### config.mk
export PLATFORM = ihp-sg13g2
export DESIGN_NAME = matrix_loader_flat
export DESIGN_NICKNAME = d
export VERILOG_FILES = /design/src/rtl/matrix_pkg.sv /design/src/rtl/matrix_loader_if.sv /design/src/rtl/matrix_index_counter.sv /design/src/rtl/matrix_loader.sv /design/src/flat_wrapper.sv
export SDC_FILE = /design/constraint.sdc
export NUM_CORES = 1
export LEC_CHECK = 0
export BUFFER_PORTS_ARGS = -buffer_cell sg13g2_buf_2
export CAP_MARGIN = 20
export CORE_MARGIN = 22
export CORE_UTILIZATION = 40
export DETAILED_ROUTE_END_ITERATION = 8
export PLACE_DENSITY_LB_ADDON = 0.25
export SYNTH_ARGS = -nofsm -noshare
export SYNTH_HDL_FRONTEND = slang
export SYNTH_SLANG_ARGS = --single-unit
### constraint.sdc
create_clock -name clock -period 1.38 [get_ports clock]
set_input_delay 0.069 -clock clock [delete_from_list [all_inputs] [get_ports clock]]
set_output_delay 0.069 -clock clock [all_outputs]
set_load 0.01 [all_outputs]
### src/rtl/matrix_pkg.sv
// Shared matrix geometry, size codes and loader state for the loader and determinant ALU.
package matrix_pkg;

    localparam int ELEM_W  = 8;
    localparam int MAX_DIM = 5;
    localparam int FLAT_W  = MAX_DIM * MAX_DIM * ELEM_W;

    localparam logic [2:0] SIZE_2X2 = 3'b010;
    localparam logic [2:0] SIZE_3X3 = 3'b011;
    localparam logic [2:0] SIZE_4X4 = 3'b100;
    localparam logic [2:0] SIZE_5X5 = 3'b101;

    typedef enum logic [1:0] {
        ST_IDLE = 2'd0,
        ST_LOAD = 2'd1,
        ST_HOLD = 2'd2
    } loader_state_e;

    function automatic logic size_valid(input logic [2:0] size_code);
        return (size_code >= SIZE_2X2) && (size_code <= SIZE_5X5);
    endfunction

endpackage

### src/rtl/matrix_loader_if.sv
// Host-side byte stream plus consumer-side matrix handoff for matrix_loader.
interface matrix_loader_if;

    logic                        start;
    logic [2:0]                  matrix_size;
    logic [matrix_pkg::ELEM_W-1:0] in_data;
    logic                        in_valid;
    logic                        in_ready;
    logic [matrix_pkg::FLAT_W-1:0] A_flat;
    logic [2:0]                  size_out;
    logic                        matrix_valid;
    logic                        matrix_ack;
    logic                        busy;
    logic                        size_error;

    modport master (
        output start, matrix_size, in_data, in_valid, matrix_ack,
        input  in_ready, A_flat, size_out, matrix_valid, busy, size_error
    );

    modport slave (
        input  start, matrix_size, in_data, in_valid, matrix_ack,
        output in_ready, A_flat, size_out, matrix_valid, busy, size_error
    );

endinterface

### src/rtl/matrix_index_counter.sv
// Row/col walker over an N x N matrix; last_o flags the (N-1,N-1) position.
module matrix_index_counter (
    input  logic       clock,
    input  logic       reset,
    input  logic       load_i,
    input  logic       en_i,
    input  logic [2:0] n_i,
    output logic [2:0] row_o,
    output logic [2:0] col_o,
    output logic       last_o
);

    logic [2:0] row_q, row_d;
    logic [2:0] col_q, col_d;
    logic [2:0] n_m1;

    assign n_m1 = n_i - 3'd1;

    always_comb begin
        row_d = row_q;
        col_d = col_q;
        if (load_i) begin
            row_d = 3'd0;
            col_d = 3'd0;
        end else if (en_i) begin
            if (col_q == n_m1) begin
                col_d = 3'd0;
                row_d = row_q + 3'd1;
            end else begin
                col_d = col_q + 3'd1;
            end
        end
    end

    always_ff @(posedge clock) begin
        if (reset) begin
            row_q <= 3'd0;
            col_q <= 3'd0;
        end else begin
            row_q <= row_d;
            col_q <= col_d;
        end
    end

    assign row_o  = row_q;
    assign col_o  = col_q;
    assign last_o = (row_q == n_m1) && (col_q == n_m1);

endmodule

### src/rtl/matrix_loader.sv
// Packs a byte stream into a zero-padded 5x5 flat matrix and holds it until acked.
// Define LOADER_TRANSPOSE_EN to place each byte at (col,row), accepting column-major input.
module matrix_loader
    import matrix_pkg::*;
(
    input  logic            clock,
    input  logic            reset,
    matrix_loader_if.slave  bus
);

    loader_state_e     state_q, state_d;
    logic [FLAT_W-1:0] a_flat_q, a_flat_d;
    logic [2:0]        size_q, size_d;
    logic              matrix_valid_q;
    logic              busy_q;
    logic              size_error_q, size_error_d;

    logic              in_ready;
    logic              xfer;
    logic              cnt_load;
    logic              last;
    logic [2:0]        row, col;
    logic [4:0]        wr_idx;

    assign in_ready = (state_q == ST_LOAD);
    assign xfer     = bus.in_valid && in_ready;

    matrix_index_counter u_idx (
        .clock  (clock),
        .reset  (reset),
        .load_i (cnt_load),
        .en_i   (xfer),
        .n_i    (size_q),
        .row_o  (row),
        .col_o  (col),
        .last_o (last)
    );

`ifdef LOADER_TRANSPOSE_EN
    assign wr_idx = 5'(col) * 5'(MAX_DIM) + 5'(row);
`else
    assign wr_idx = 5'(row) * 5'(MAX_DIM) + 5'(col);
`endif

    always_comb begin
        state_d      = state_q;
        a_flat_d     = a_flat_q;
        size_d       = size_q;
        size_error_d = 1'b0;
        cnt_load     = 1'b0;
        case (state_q)
            ST_IDLE: begin
                if (bus.start) begin
                    if (size_valid(bus.matrix_size)) begin
                        state_d  = ST_LOAD;
                        size_d   = bus.matrix_size;
                        a_flat_d = '0;
                        cnt_load = 1'b1;
                    end else begin
                        size_error_d = 1'b1;
                    end
                end
            end
            ST_LOAD: begin
                if (xfer) begin
                    for (int p = 0; p < MAX_DIM * MAX_DIM; p++) begin
                        if (wr_idx == 5'(p)) begin
                            a_flat_d[p*ELEM_W +: ELEM_W] = bus.in_data;
                        end
                    end
                    if (last) begin
                        state_d = ST_HOLD;
                    end
                end
            end
            ST_HOLD: begin
                // A start arriving with the ack is dropped: start is only sampled in IDLE.
                if (bus.matrix_ack) begin
                    state_d = ST_IDLE;
                end
            end
            default: state_d = ST_IDLE;
        endcase
    end

    always_ff @(posedge clock) begin
        if (reset) begin
            state_q        <= ST_IDLE;
            a_flat_q       <= '0;
            size_q         <= 3'd0;
            matrix_valid_q <= 1'b0;
            busy_q         <= 1'b0;
            size_error_q   <= 1'b0;
        end else begin
            state_q        <= state_d;
            a_flat_q       <= a_flat_d;
            size_q         <= size_d;
            matrix_valid_q <= (state_d == ST_HOLD);
            busy_q         <= (state_d != ST_IDLE);
            size_error_q   <= size_error_d;
        end
    end

    assign bus.in_ready     = in_ready;
    assign bus.A_flat       = a_flat_q;
    assign bus.size_out     = size_q;
    assign bus.matrix_valid = matrix_valid_q;
    assign bus.busy         = busy_q;
    assign bus.size_error   = size_error_q;

endmodule
### src/flat_wrapper.sv
// flat-port wrapper written by rule: the top's interface ports become plain ports
module matrix_loader_flat import matrix_pkg::*;
  (clock, reset, bus_start, bus_matrix_size, bus_in_data, bus_in_valid, bus_matrix_ack, bus_in_ready, bus_A_flat, bus_size_out, bus_matrix_valid, bus_busy, bus_size_error);
  matrix_loader_if bus_i ();
  input  logic clock;
  input  logic reset;
  input wire logic [$bits(bus_i.start)-1:0] bus_start;
  input wire logic [$bits(bus_i.matrix_size)-1:0] bus_matrix_size;
  input wire logic [$bits(bus_i.in_data)-1:0] bus_in_data;
  input wire logic [$bits(bus_i.in_valid)-1:0] bus_in_valid;
  input wire logic [$bits(bus_i.matrix_ack)-1:0] bus_matrix_ack;
  output wire logic [$bits(bus_i.in_ready)-1:0] bus_in_ready;
  output wire logic [$bits(bus_i.A_flat)-1:0] bus_A_flat;
  output wire logic [$bits(bus_i.size_out)-1:0] bus_size_out;
  output wire logic [$bits(bus_i.matrix_valid)-1:0] bus_matrix_valid;
  output wire logic [$bits(bus_i.busy)-1:0] bus_busy;
  output wire logic [$bits(bus_i.size_error)-1:0] bus_size_error;
  assign bus_i.start = bus_start;
  assign bus_i.matrix_size = bus_matrix_size;
  assign bus_i.in_data = bus_in_data;
  assign bus_i.in_valid = bus_in_valid;
  assign bus_i.matrix_ack = bus_matrix_ack;
  assign bus_in_ready = bus_i.in_ready;
  assign bus_A_flat = bus_i.A_flat;
  assign bus_size_out = bus_i.size_out;
  assign bus_matrix_valid = bus_i.matrix_valid;
  assign bus_busy = bus_i.busy;
  assign bus_size_error = bus_i.size_error;
  matrix_loader u_core (.clock(clock), .reset(reset), .bus(bus_i));
endmodule
==> out/results.ini, run 1 <==
[run_status]
status = completed

[global_routing]
grt_overflow = 0
grtUsageTotal_pct = 8.570
grt_max_degree = 9
grt_pass1_vias = 8831
grt_pass1_wl_um = 66320
antenna_found_initial = 0

[drt]
wl_per_cell_um = 29.24
vias = 8346
wirelength_um = 45350
dr.pass1.iters = 5
drc = 0
drt_iter0_drc = 331
via_per_inst = 5.381
antenna_left = 0

[place]
port_buffers = 222
post_dp_cell_area_sq_mm = 0.02273
dp_hpwl_um = 35840
gp_congestion = 0.5722
dp.cells = 1490
place_ws_ns = -0.04252

[cells_and_area]
area_growth_pct = 30.92
drive_above_1_share_pct = 25.53
final_nets = 1567
nFillCells = 2654
final_util_pct = 52.69
final_common_cell = buf_2
finalNonFillerCells = 1551
stdcell_area_sq_mm = 0.02457
final_cell_mix = 262 x buf_2, 213 x tiehi, 206 x dfrbpq_1
antenna_cells = 0

[sta]
worst_pin_slew_ns = 0.3122
tns_ns = 0
max_freq_ghz = 0.7283
slew_viol_final = 0
min_period_over_period_pct = 99.50
skew_ns = 0.007115
hold_ws_ns = 0.02037
layout_setup_ws_ns = 0.006908
rsz0062_at_grt = true
relSlewSlack_pct = 87.55
finalSetupViolations = 0
drv_fanout = 0
hold_violations = 0
period_needed_ns = 1.373

[clock_tree]
cts_root_buffer = buf_8
cts_tree = done
ctsHtreeMaxLevel = 2
path_clk_slew_ns = 0.03
cts_made_buffers = 32
clock_latency_ns = 0.30
clock_sinks = 213
cts_buffer_depth = 3

[floorplanning]
io_pins = 223
tap_cells = 0
rows = 57
start_util_pct = 40.24
die_h_um = 260.6
die_w_um = 260.6
core_sq_mm = 0.04664
dieArea_sq_mm = 0.06792

[yosys]
syn-cell-area_sq_mm = 0.01877
synth_area_per_cell_sq_um = 19.02
ys_seq_area_share_pct = 55.59
postSynthCellCount = 987
yosys.cell_types.count = 36
synth_seq_cells = 213
ys.flop_type = dfrbpq_1
ys_warn_count = 1

[power]
power_mw = 14.75
seq_power_share_pct = 57.9
p_switching_mw = 2.475
power_leakage_nw = 1525
p_per_area_mw_per_mm2 = 600.4
p_clk_share_pct = 34.3
ir_drop_uv = 8746
pwr-share-comb_pct = 7.8
intPower_mw = 12.28
switching_share_pct = 16.78

[worst_setup_path]
crit_path_max_fanout = 8
crit_arrival_ns = 1.55
path_class = reg -> reg
rrSetupSlack_ns = 0.007
end_kind = flip-flop
reg2reg_depth = 9
crit_required_ns = 1.56
cp_slowest_cell = dfrbpq_2
critPathLaunchType = flip-flop
cpMostUsedCell = buf_1
rr_startpoint = u_core.u_idx.row_o[1]$_SDFFE_PP0P_
cpPeakStageDelay_ns = 0.22
path_cells = buf_1 -> nor2_2 -> a22oi_1 -> o21ai_1 -> a21oi_2 -> buf_1 -> a221oi_1 -> buf_8 -> mux2_1
r2r_end = u_core.bus.A_flat[80]$_SDFFE_PP0P_

[hold_path]
hp-start = bus_matrix_ack
whs_endpoint = u_core.state_q[1]$_SDFF_PP0_
hold_class = in -> reg
holdPathStages = 3

[run]
cap_violations = 0

## cell usage after synthesis (all sizes together) (22+ instances only)
library cell  count  share of area (%)
a21oi            71                3.8
and2             27                1.3
buf              95                6.5
dfrbpq          213                 56
inv              26               0.75
mux2             97                9.4
nand2            75                3.1
nand2b           22                1.1
nand3            60                2.9
nor2             22               0.99
nor2b            95                4.6
o21ai           100                4.8
## final cells by class
cell class | instances | area (sq um) | share of cell area (%)
multi-input combinational | 652 | 7018 | 28.56
tie | 213 | 1546 | 6.291
inverter | 26 | 141.5 | 0.5759
timing repair buffer | 413 | 4010 | 16.32
clock buffer | 34 | 1412 | 5.744
sequential | 213 | 10450 | 42.51
## flip-flops by register name, summed over array words and instances (netlist names)
register	cells
u_core.bus.A_flat	200
u_core.bus.busy	1
u_core.bus.size_error	1
u_core.bus.size_out	3
u_core.state_q	2
u_core.u_idx.col_o	3
u_core.u_idx.row_o	3
## kinds of logic after synthesis
family,synth area share [%]
flops,55.59
xor+xnor,0.5413
mux,9.386
other cells,0.03867
simple gates,16.80
compound gates,10.34
buf+inv,7.298
## worst max-delay path: cells and delay by family (launching register included)
family / cells / cell delay, ns
AND/OR/NAND/NOR: 1 / 0.10
buffers and inverters: 3 / 0.32
multiplexers: 1 / 0.17
flip-flops: 1 / 0.22
AO/OA/AOI/OAI: 4 / 0.45
## power by group through the flow
stage	clock (mW)	combinational, mW	sequential (mW)
3_5_place_dp	0	1.09	8.62
3_3_place_gp	0	1.08	8.62
2_1_floorplan	0	0.741	8.62
4_1_cts	5.13	1.11	8.54
5_1_grt	5.34	1.26	8.55
6_report	5.05	1.15	8.55
## worst max path at each step
| stage | cells after the start | startpoint | to |
|---|---|---|---|
| 3_5_place_dp | 8 | u_core.u_idx.row_o[1]$_SDFFE_PP0P_ | u_core.bus.A_flat[72]$_SDFFE_PP0P_ |
| 2_1_floorplan | 10 | u_core.state_q[0]$_SDFF_PP0_ | u_core.bus.A_flat[15]$_SDFFE_PP0P_ |
| 5_1_grt | 8 | u_core.u_idx.row_o[1]$_SDFFE_PP0P_ | u_core.bus.A_flat[72]$_SDFFE_PP0P_ |
| 4_1_cts | 8 | u_core.u_idx.row_o[1]$_SDFFE_PP0P_ | u_core.bus.A_flat[75]$_SDFFE_PP0P_ |
| 3_3_place_gp | 8 | u_core.u_idx.col_o[2]$_SDFFE_PP0P_ | u_core.bus.A_flat[25]$_SDFFE_PP0P_ |
| 6_report | 9 | u_core.u_idx.row_o[1]$_SDFFE_PP0P_ | u_core.bus.A_flat[80]$_SDFFE_PP0P_ |
## timing repair
action                     CTS  global route
resized for setup            3            48
hold buffers                 2             0
setup endpoints to repair   61           192
pin swaps                    6            25
setup buffers                2            24
hold endpoints to repair     3             0
## metal layers
metal	wire (um)	GRT usage, %	vias to the layer above
Metal1	-	-	4414
Metal2	21640	18.93	3805
Metal3	22900	15.56	127
Metal4	816	0.07015	0
Metal5	0	0	-
No activity file was read; power rests on OpenSTA's default activity.
==> run 2, diff against run 1 <==
--- a/config.mk
+++ b/config.mk
@@ -7,8 +7,10 @@
 export LEC_CHECK = 0
 export BUFFER_PORTS_ARGS = -buffer_cell sg13g2_buf_2
 export CAP_MARGIN = 20
+export CELL_PAD_IN_SITES_DETAIL_PLACEMENT = 1
+export CELL_PAD_IN_SITES_GLOBAL_PLACEMENT = 2
 export CORE_MARGIN = 22
-export CORE_UTILIZATION = 40
+export CORE_UTILIZATION = 38
 export DETAILED_ROUTE_END_ITERATION = 8
 export PLACE_DENSITY_LB_ADDON = 0.25
 export SYNTH_ARGS = -nofsm -noshare
==> run 2 against run 1 <==
Effect of this change:
- non-clock buffer count rose by 7
- cell area rose by 1.5%
- flip-flop and latch count did not move
- power rose by 0.56%
- via count fell by 0.14%
- clock-buffer cell count did not move
- clock power barely moved
- critical endpoint is now u_core.bus.A_flat[152]$_SDFFE_PP0P_
==> out/results.ini, run 2 (synthesis results as in run 1) <==
[power]
p_per_area_mw_per_mm2 = 594.9
intPower_mw = 12.31
pwr-share-comb_pct = 8.2
seq_power_share_pct = 57.6
switching_share_pct = 17.01
p_switching_mw = 2.524
power_mw = 14.84
p_clk_share_pct = 34.2
power_leakage_nw = 1503
ir_drop_uv = 7818

[run_status]
status = completed

[hold_path]
hold_class = in -> reg

[run]
cap_violations = 0

[global_routing]
globalRoutemetal3Util_pct = 14.93
grt.busiest_layer = Metal2
metal4_usage_pct = 0
grt_overflow = 0
grt_pass1_vias = 9170
grtUsageTotal_pct = 8.851
use_metal2_pct = 21.09
grt_pass1_wl_um = 70750
antenna_found_initial = 0
grt_max_degree = 9

[drt]
drc = 0
dr_wl_metal3_um = 22870
antenna_left = 0
routed-wl-metal4_um = 319
metal2_length_um = 25480
dr.pass1.iters = 4
wirelength_um = 48670
via_per_inst = 5.349
vias = 8334
drt_iter0_drc = 325
wl_per_cell_um = 31.24

[sta]
period_needed_ns = 1.368
min_period_over_period_pct = 99.13
hold_violations = 0
skew_ns = 0.01454
drv_fanout = 0
tns_ns = 0
slew_viol_final = 0
relSlewSlack_pct = 90.50
layout_setup_ws_ns = 0.01206
rsz0062_at_grt = true
worst_pin_slew_ns = 0.2381
finalSetupViolations = 0
max_freq_ghz = 0.7310

[floorplanning]
dieArea_sq_mm = 0.07089
die_h_um = 266.3
io_pins = 223
start_util_pct = 38.61
tap_cells = 0
die_w_um = 266.3
rows = 58
core_sq_mm = 0.04862

[worst_setup_path]
end_kind = flip-flop
crit_path_max_fanout = 8
critPathLaunchType = flip-flop
crit_required_ns = 1.56
path_class = reg -> reg
crit_arrival_ns = 1.55

[place]
place_ws_ns = -0.05854
gp_congestion = 0.5435
dp_hpwl_um = 38310
port_buffers = 222

[cells_and_area]
largest_reg_flops = 200
final_nets = 1574
regArea_sq_mm = 0.01045
nFillCells = 3196
area_growth_pct = 32.88
multiInputGateArea_sq_mm = 0.007143
final_common_cell = buf_2
antenna_cells = 0
final_util_pct = 51.30
drive_above_1_share_pct = 27.98
final_cell_mix = 260 x buf_2, 213 x tiehi, 207 x dfrbpq_1

[clock_tree]
cts_root_buffer = buf_8
cts_buffer_depth = 3
path_clk_slew_ns = 0.03
clock_sinks = 213
clock_latency_ns = 0.31
cts_tree = done
cts_made_buffers = 32
ctsHtreeMaxLevel = 2

run 2: layout make-up:
type,instances,area share (%)
Sequential cell,213,41.88
Multi-Input combinational cell,652,28.64
Timing Repair Buffer,420,17.05
Tie cell,213,6.198
Clock buffer,34,5.660
Inverter,26,0.5674
run 2: repair_timing:
item,in CTS,in global routing
endpoints found under the setup margin,98,191
setup buffers,4,22
endpoints found under the hold margin,3,0
pin swaps,6,61
resized for setup,15,71
hold buffers,3,0
run 2: stage by stage:
stage               hold WS (ns)  cells  area, sq um
floorplan                 0.1748   1199        20310
global placement          0.2439   1495        22890
detailed placement        0.2446   1495        22890
CTS                     0.002037   1536        24460
global route             0.01384   1558        24940
finish                   0.03356   1558        24940
run 2: final timing paths:
kind	start	to	slack, ns	cells after the start
worst max register to register	u_core.u_idx.col_o[2]$_SDFFE_PP0P_	u_core.bus.A_flat[152]$_SDFFE_PP0P_	0.01	8
worst min register to register	u_core.bus.A_flat[161]$_SDFFE_PP0P_	u_core.bus.A_flat[161]$_SDFFE_PP0P_	0.29	2
worst max-delay path	u_core.u_idx.col_o[2]$_SDFFE_PP0P_	u_core.bus.A_flat[152]$_SDFFE_PP0P_	0.01	8
worst min-delay path	bus_matrix_size[2]	u_core.bus.size_out[2]$_SDFFE_PP0P_	0.03	4
run 2: metal layers:
layer,part of all wire [%],vias to the layer above
Metal4,0.66,0
Metal3,47,59
Metal2,52,3828
Metal5,0,-
Metal1,-,4447
run 2: power groups by stage:
stage	registers, mW	clock network (mW)	logic (mW)
5_1_grt	8.55	5.34	1.32
4_1_cts	8.54	5.14	1.16
3_3_place_gp	8.62	0	1.12
6_report	8.55	5.08	1.21
3_5_place_dp	8.62	0	1.13
2_1_floorplan	8.62	0	0.741
run 2: critical path, stage by stage (launching register included):
cell,delay [ns]
dfrbpq_2,0.22
buf_8,0.09
nor2b_2,0.10
o21ai_1,0.16
buf_1,0.10
a221oi_1,0.18
and2_2,0.23
nand2_1,0.08
a21oi_1,0.07
==> run 3, diff against run 2 <==
==> constraint.sdc (replaced) <==
create_clock -name clock -period 1.29 [get_ports clock]
set_input_delay 0.0645 -clock clock [delete_from_list [all_inputs] [get_ports clock]]
set_output_delay 0.0645 -clock clock [all_outputs]
set_load 0.01 [all_outputs]
==> run 3 against run 2 <==
Effect of this change:
- the flow now finishes with violations (setup timing)
- non-clock buffer count grew 63
- hold slack got worse by 0.0021 ns
- die area stayed put
- combinational power grew 13%
- sequential power increased by 6.9%
- core utilization is 1.6 points higher
- global-route usage increased by 0.14 points
- register-to-register slack lost 0.11 ns
- first-iteration DRC count grew 3.7%
- routed wire length rose by 2.4%
==> out/results.ini, run 3 (synthesis results as in run 1) <==
[drt]
drc = 0
antenna_left = 0
via_per_inst = 5.292
drt_iter0_drc = 337
wl_per_cell_um = 30.73
wirelength_um = 49820
dr.pass1.iters = 4
vias = 8579

[hold_path]
hp-start = bus_matrix_size[2]
hold_class = in -> reg
holdPathStages = 4
whs_endpoint = u_core.bus.size_out[2]$_SDFFE_PP0P_

[clock_tree]
cts_made_buffers = 32
cts_buffer_depth = 3
clock_latency_ns = 0.31
clock_sinks = 213
cts_tree = done
cts_root_buffer = buf_8
path_clk_slew_ns = 0.03
ctsHtreeMaxLevel = 2

[global_routing]
grt_pass1_wl_um = 72370
grtUsageTotal_pct = 8.989
grt_overflow = 0
antenna_found_initial = 0
grt_max_degree = 9
grt_pass1_vias = 9476

[place]
dp_hpwl_um = 38670
post_dp_cell_area_sq_mm = 0.02336
port_buffers = 222
gp_congestion = 0.5490
dp.cells = 1544

[worst_setup_path]
critical-path-top-delay-family = multiplexers
crit_required_ns = 1.48
rr_startpoint = u_core.u_idx.row_o[1]$_SDFFE_PP0P_
worst-path-buf-inv = 1
crit_path_max_fanout = 8
cpPeakStageDelay_ns = 0.25
r2r_end = u_core.bus.A_flat[84]$_SDFFE_PP0P_
crit_arrival_ns = 1.58
reg2reg_depth = 5
cp_slowest_cell = mux2_2
path_class = reg -> reg
critPathLaunchType = flip-flop
path_cells = xor2_1 -> mux2_2 -> a221oi_1 -> buf_8 -> mux2_1
rrSetupSlack_ns = -0.1
end_kind = flip-flop

[floorplanning]
start_util_pct = 38.61
die_w_um = 266.3
core_sq_mm = 0.04862
die_h_um = 266.3
dieArea_sq_mm = 0.07089
rows = 58
tap_cells = 0
io_pins = 223

[cells_and_area]
nFillCells = 3218
area_growth_pct = 36.95
finalNonFillerCells = 1621
antenna_cells = 0
largest_reg_flops = 200
stdcell_area_sq_mm = 0.02570
final_cell_mix = 279 x buf_2, 213 x tiehi, 206 x dfrbpq_1
final_common_cell = buf_2
drive_above_1_share_pct = 30.23
final_nets = 1637

[run_status]
violations = setup timing
status = finished with violations

[sta]
relSlewSlack_pct = 89.37
skew_ns = 0.01099
period_needed_ns = 1.387
layout_setup_ws_ns = -0.09682
drv_fanout = 0
max_freq_ghz = 0.7211
min_period_over_period_pct = 107.5
slew_viol_final = 0
worst_pin_slew_ns = 0.2664
finalSetupViolations = 112
hold_violations = 0
rsz0062_at_grt = true

[power]
p_per_area_mw_per_mm2 = 620.0
power_leakage_nw = 1452
ir_drop_uv = 20190

[run]
cap_violations = 0

run 3: changes by cell type in the layout (fill, tap and decap cells not counted), sizes merged:
cell	delta
buf	+63
run 3: routing by layer:
layer	track usage, %	wire (um)	vias up
Metal1	-	-	4567
Metal4	0.1301	576	0
Metal5	0	0	-
Metal3	15.00	22800	73
Metal2	21.50	26440	3939
run 3: tightest hold or removal path: cells and delay by family:
kind / cells / cell delay, ns
AOI/OAI and AO/OA: 2 / 0.09
buffers and inverters: 2 / 0.15
run 3: power by group:
part,switching [mW],internal (mW)
combinational,0.718,0.656
sequential,0.0441,9.10
clock,1.94,3.47
total,2.71,13.2
run 3: through the flow:
step,hold WS [ns],utilization [%],total power [mW],setup TNS (ns),setup slack (ns)
after global routing,0.04035,52.87,16.35,-18.13,-0.1712
after floorplan,0.1703,-,10.02,0,0.03889
after detailed placement,0.2478,48.05,10.47,-11.29,-0.1314
final,0.03146,52.87,15.94,-4.886,-0.09682
after CTS,0.009885,51.77,15.93,-0.6803,-0.02808
after global placement,0.2497,48.05,10.45,-7.641,-0.09920
run 3: how the worst max path moves through the flow:
stage | endpoint | slack, ns | depth (start not counted) | start
finish | u_core.bus.A_flat[84]$_SDFFE_PP0P_ | -0.1 | 5 | u_core.u_idx.row_o[1]$_SDFFE_PP0P_
global route | u_core.bus.A_flat[155]$_SDFFE_PP0P_ | -0.17 | 9 | u_core.u_idx.row_o[0]$_SDFFE_PP0P_
CTS | u_core.bus.A_flat[180]$_SDFFE_PP0P_ | -0.03 | 8 | u_core.u_idx.row_o[1]$_SDFFE_PP0P_
detailed placement | u_core.bus.A_flat[182]$_SDFFE_PP0P_ | -0.13 | 8 | u_core.u_idx.row_o[1]$_SDFFE_PP0P_
global placement | u_core.bus.A_flat[81]$_SDFFE_PP0P_ | -0.1 | 6 | u_core.state_q[0]$_SDFF_PP0_
floorplan | u_core.bus.A_flat[15]$_SDFFE_PP0P_ | 0.04 | 10 | u_core.state_q[0]$_SDFF_PP0_
run 3: layout make-up:
cell class | count | area [sq um] | share of cell area, %
multi-input combinational | 652 | 7216 | 28.07
inverter | 26 | 143.3 | 0.5576
tie | 213 | 1546 | 6.014
timing repair buffer | 483 | 4941 | 19.22
clock buffer | 34 | 1412 | 5.492
sequential | 213 | 10450 | 40.64
run 3: repair_timing:
action                                  4_1_cts  5_1_grt
setup buffers                                18       22
pin swaps                                    30       62
resized for setup                            52       68
endpoints found under the setup margin      194      200
hold buffers                                  3        0
endpoints found under the hold margin         4        0
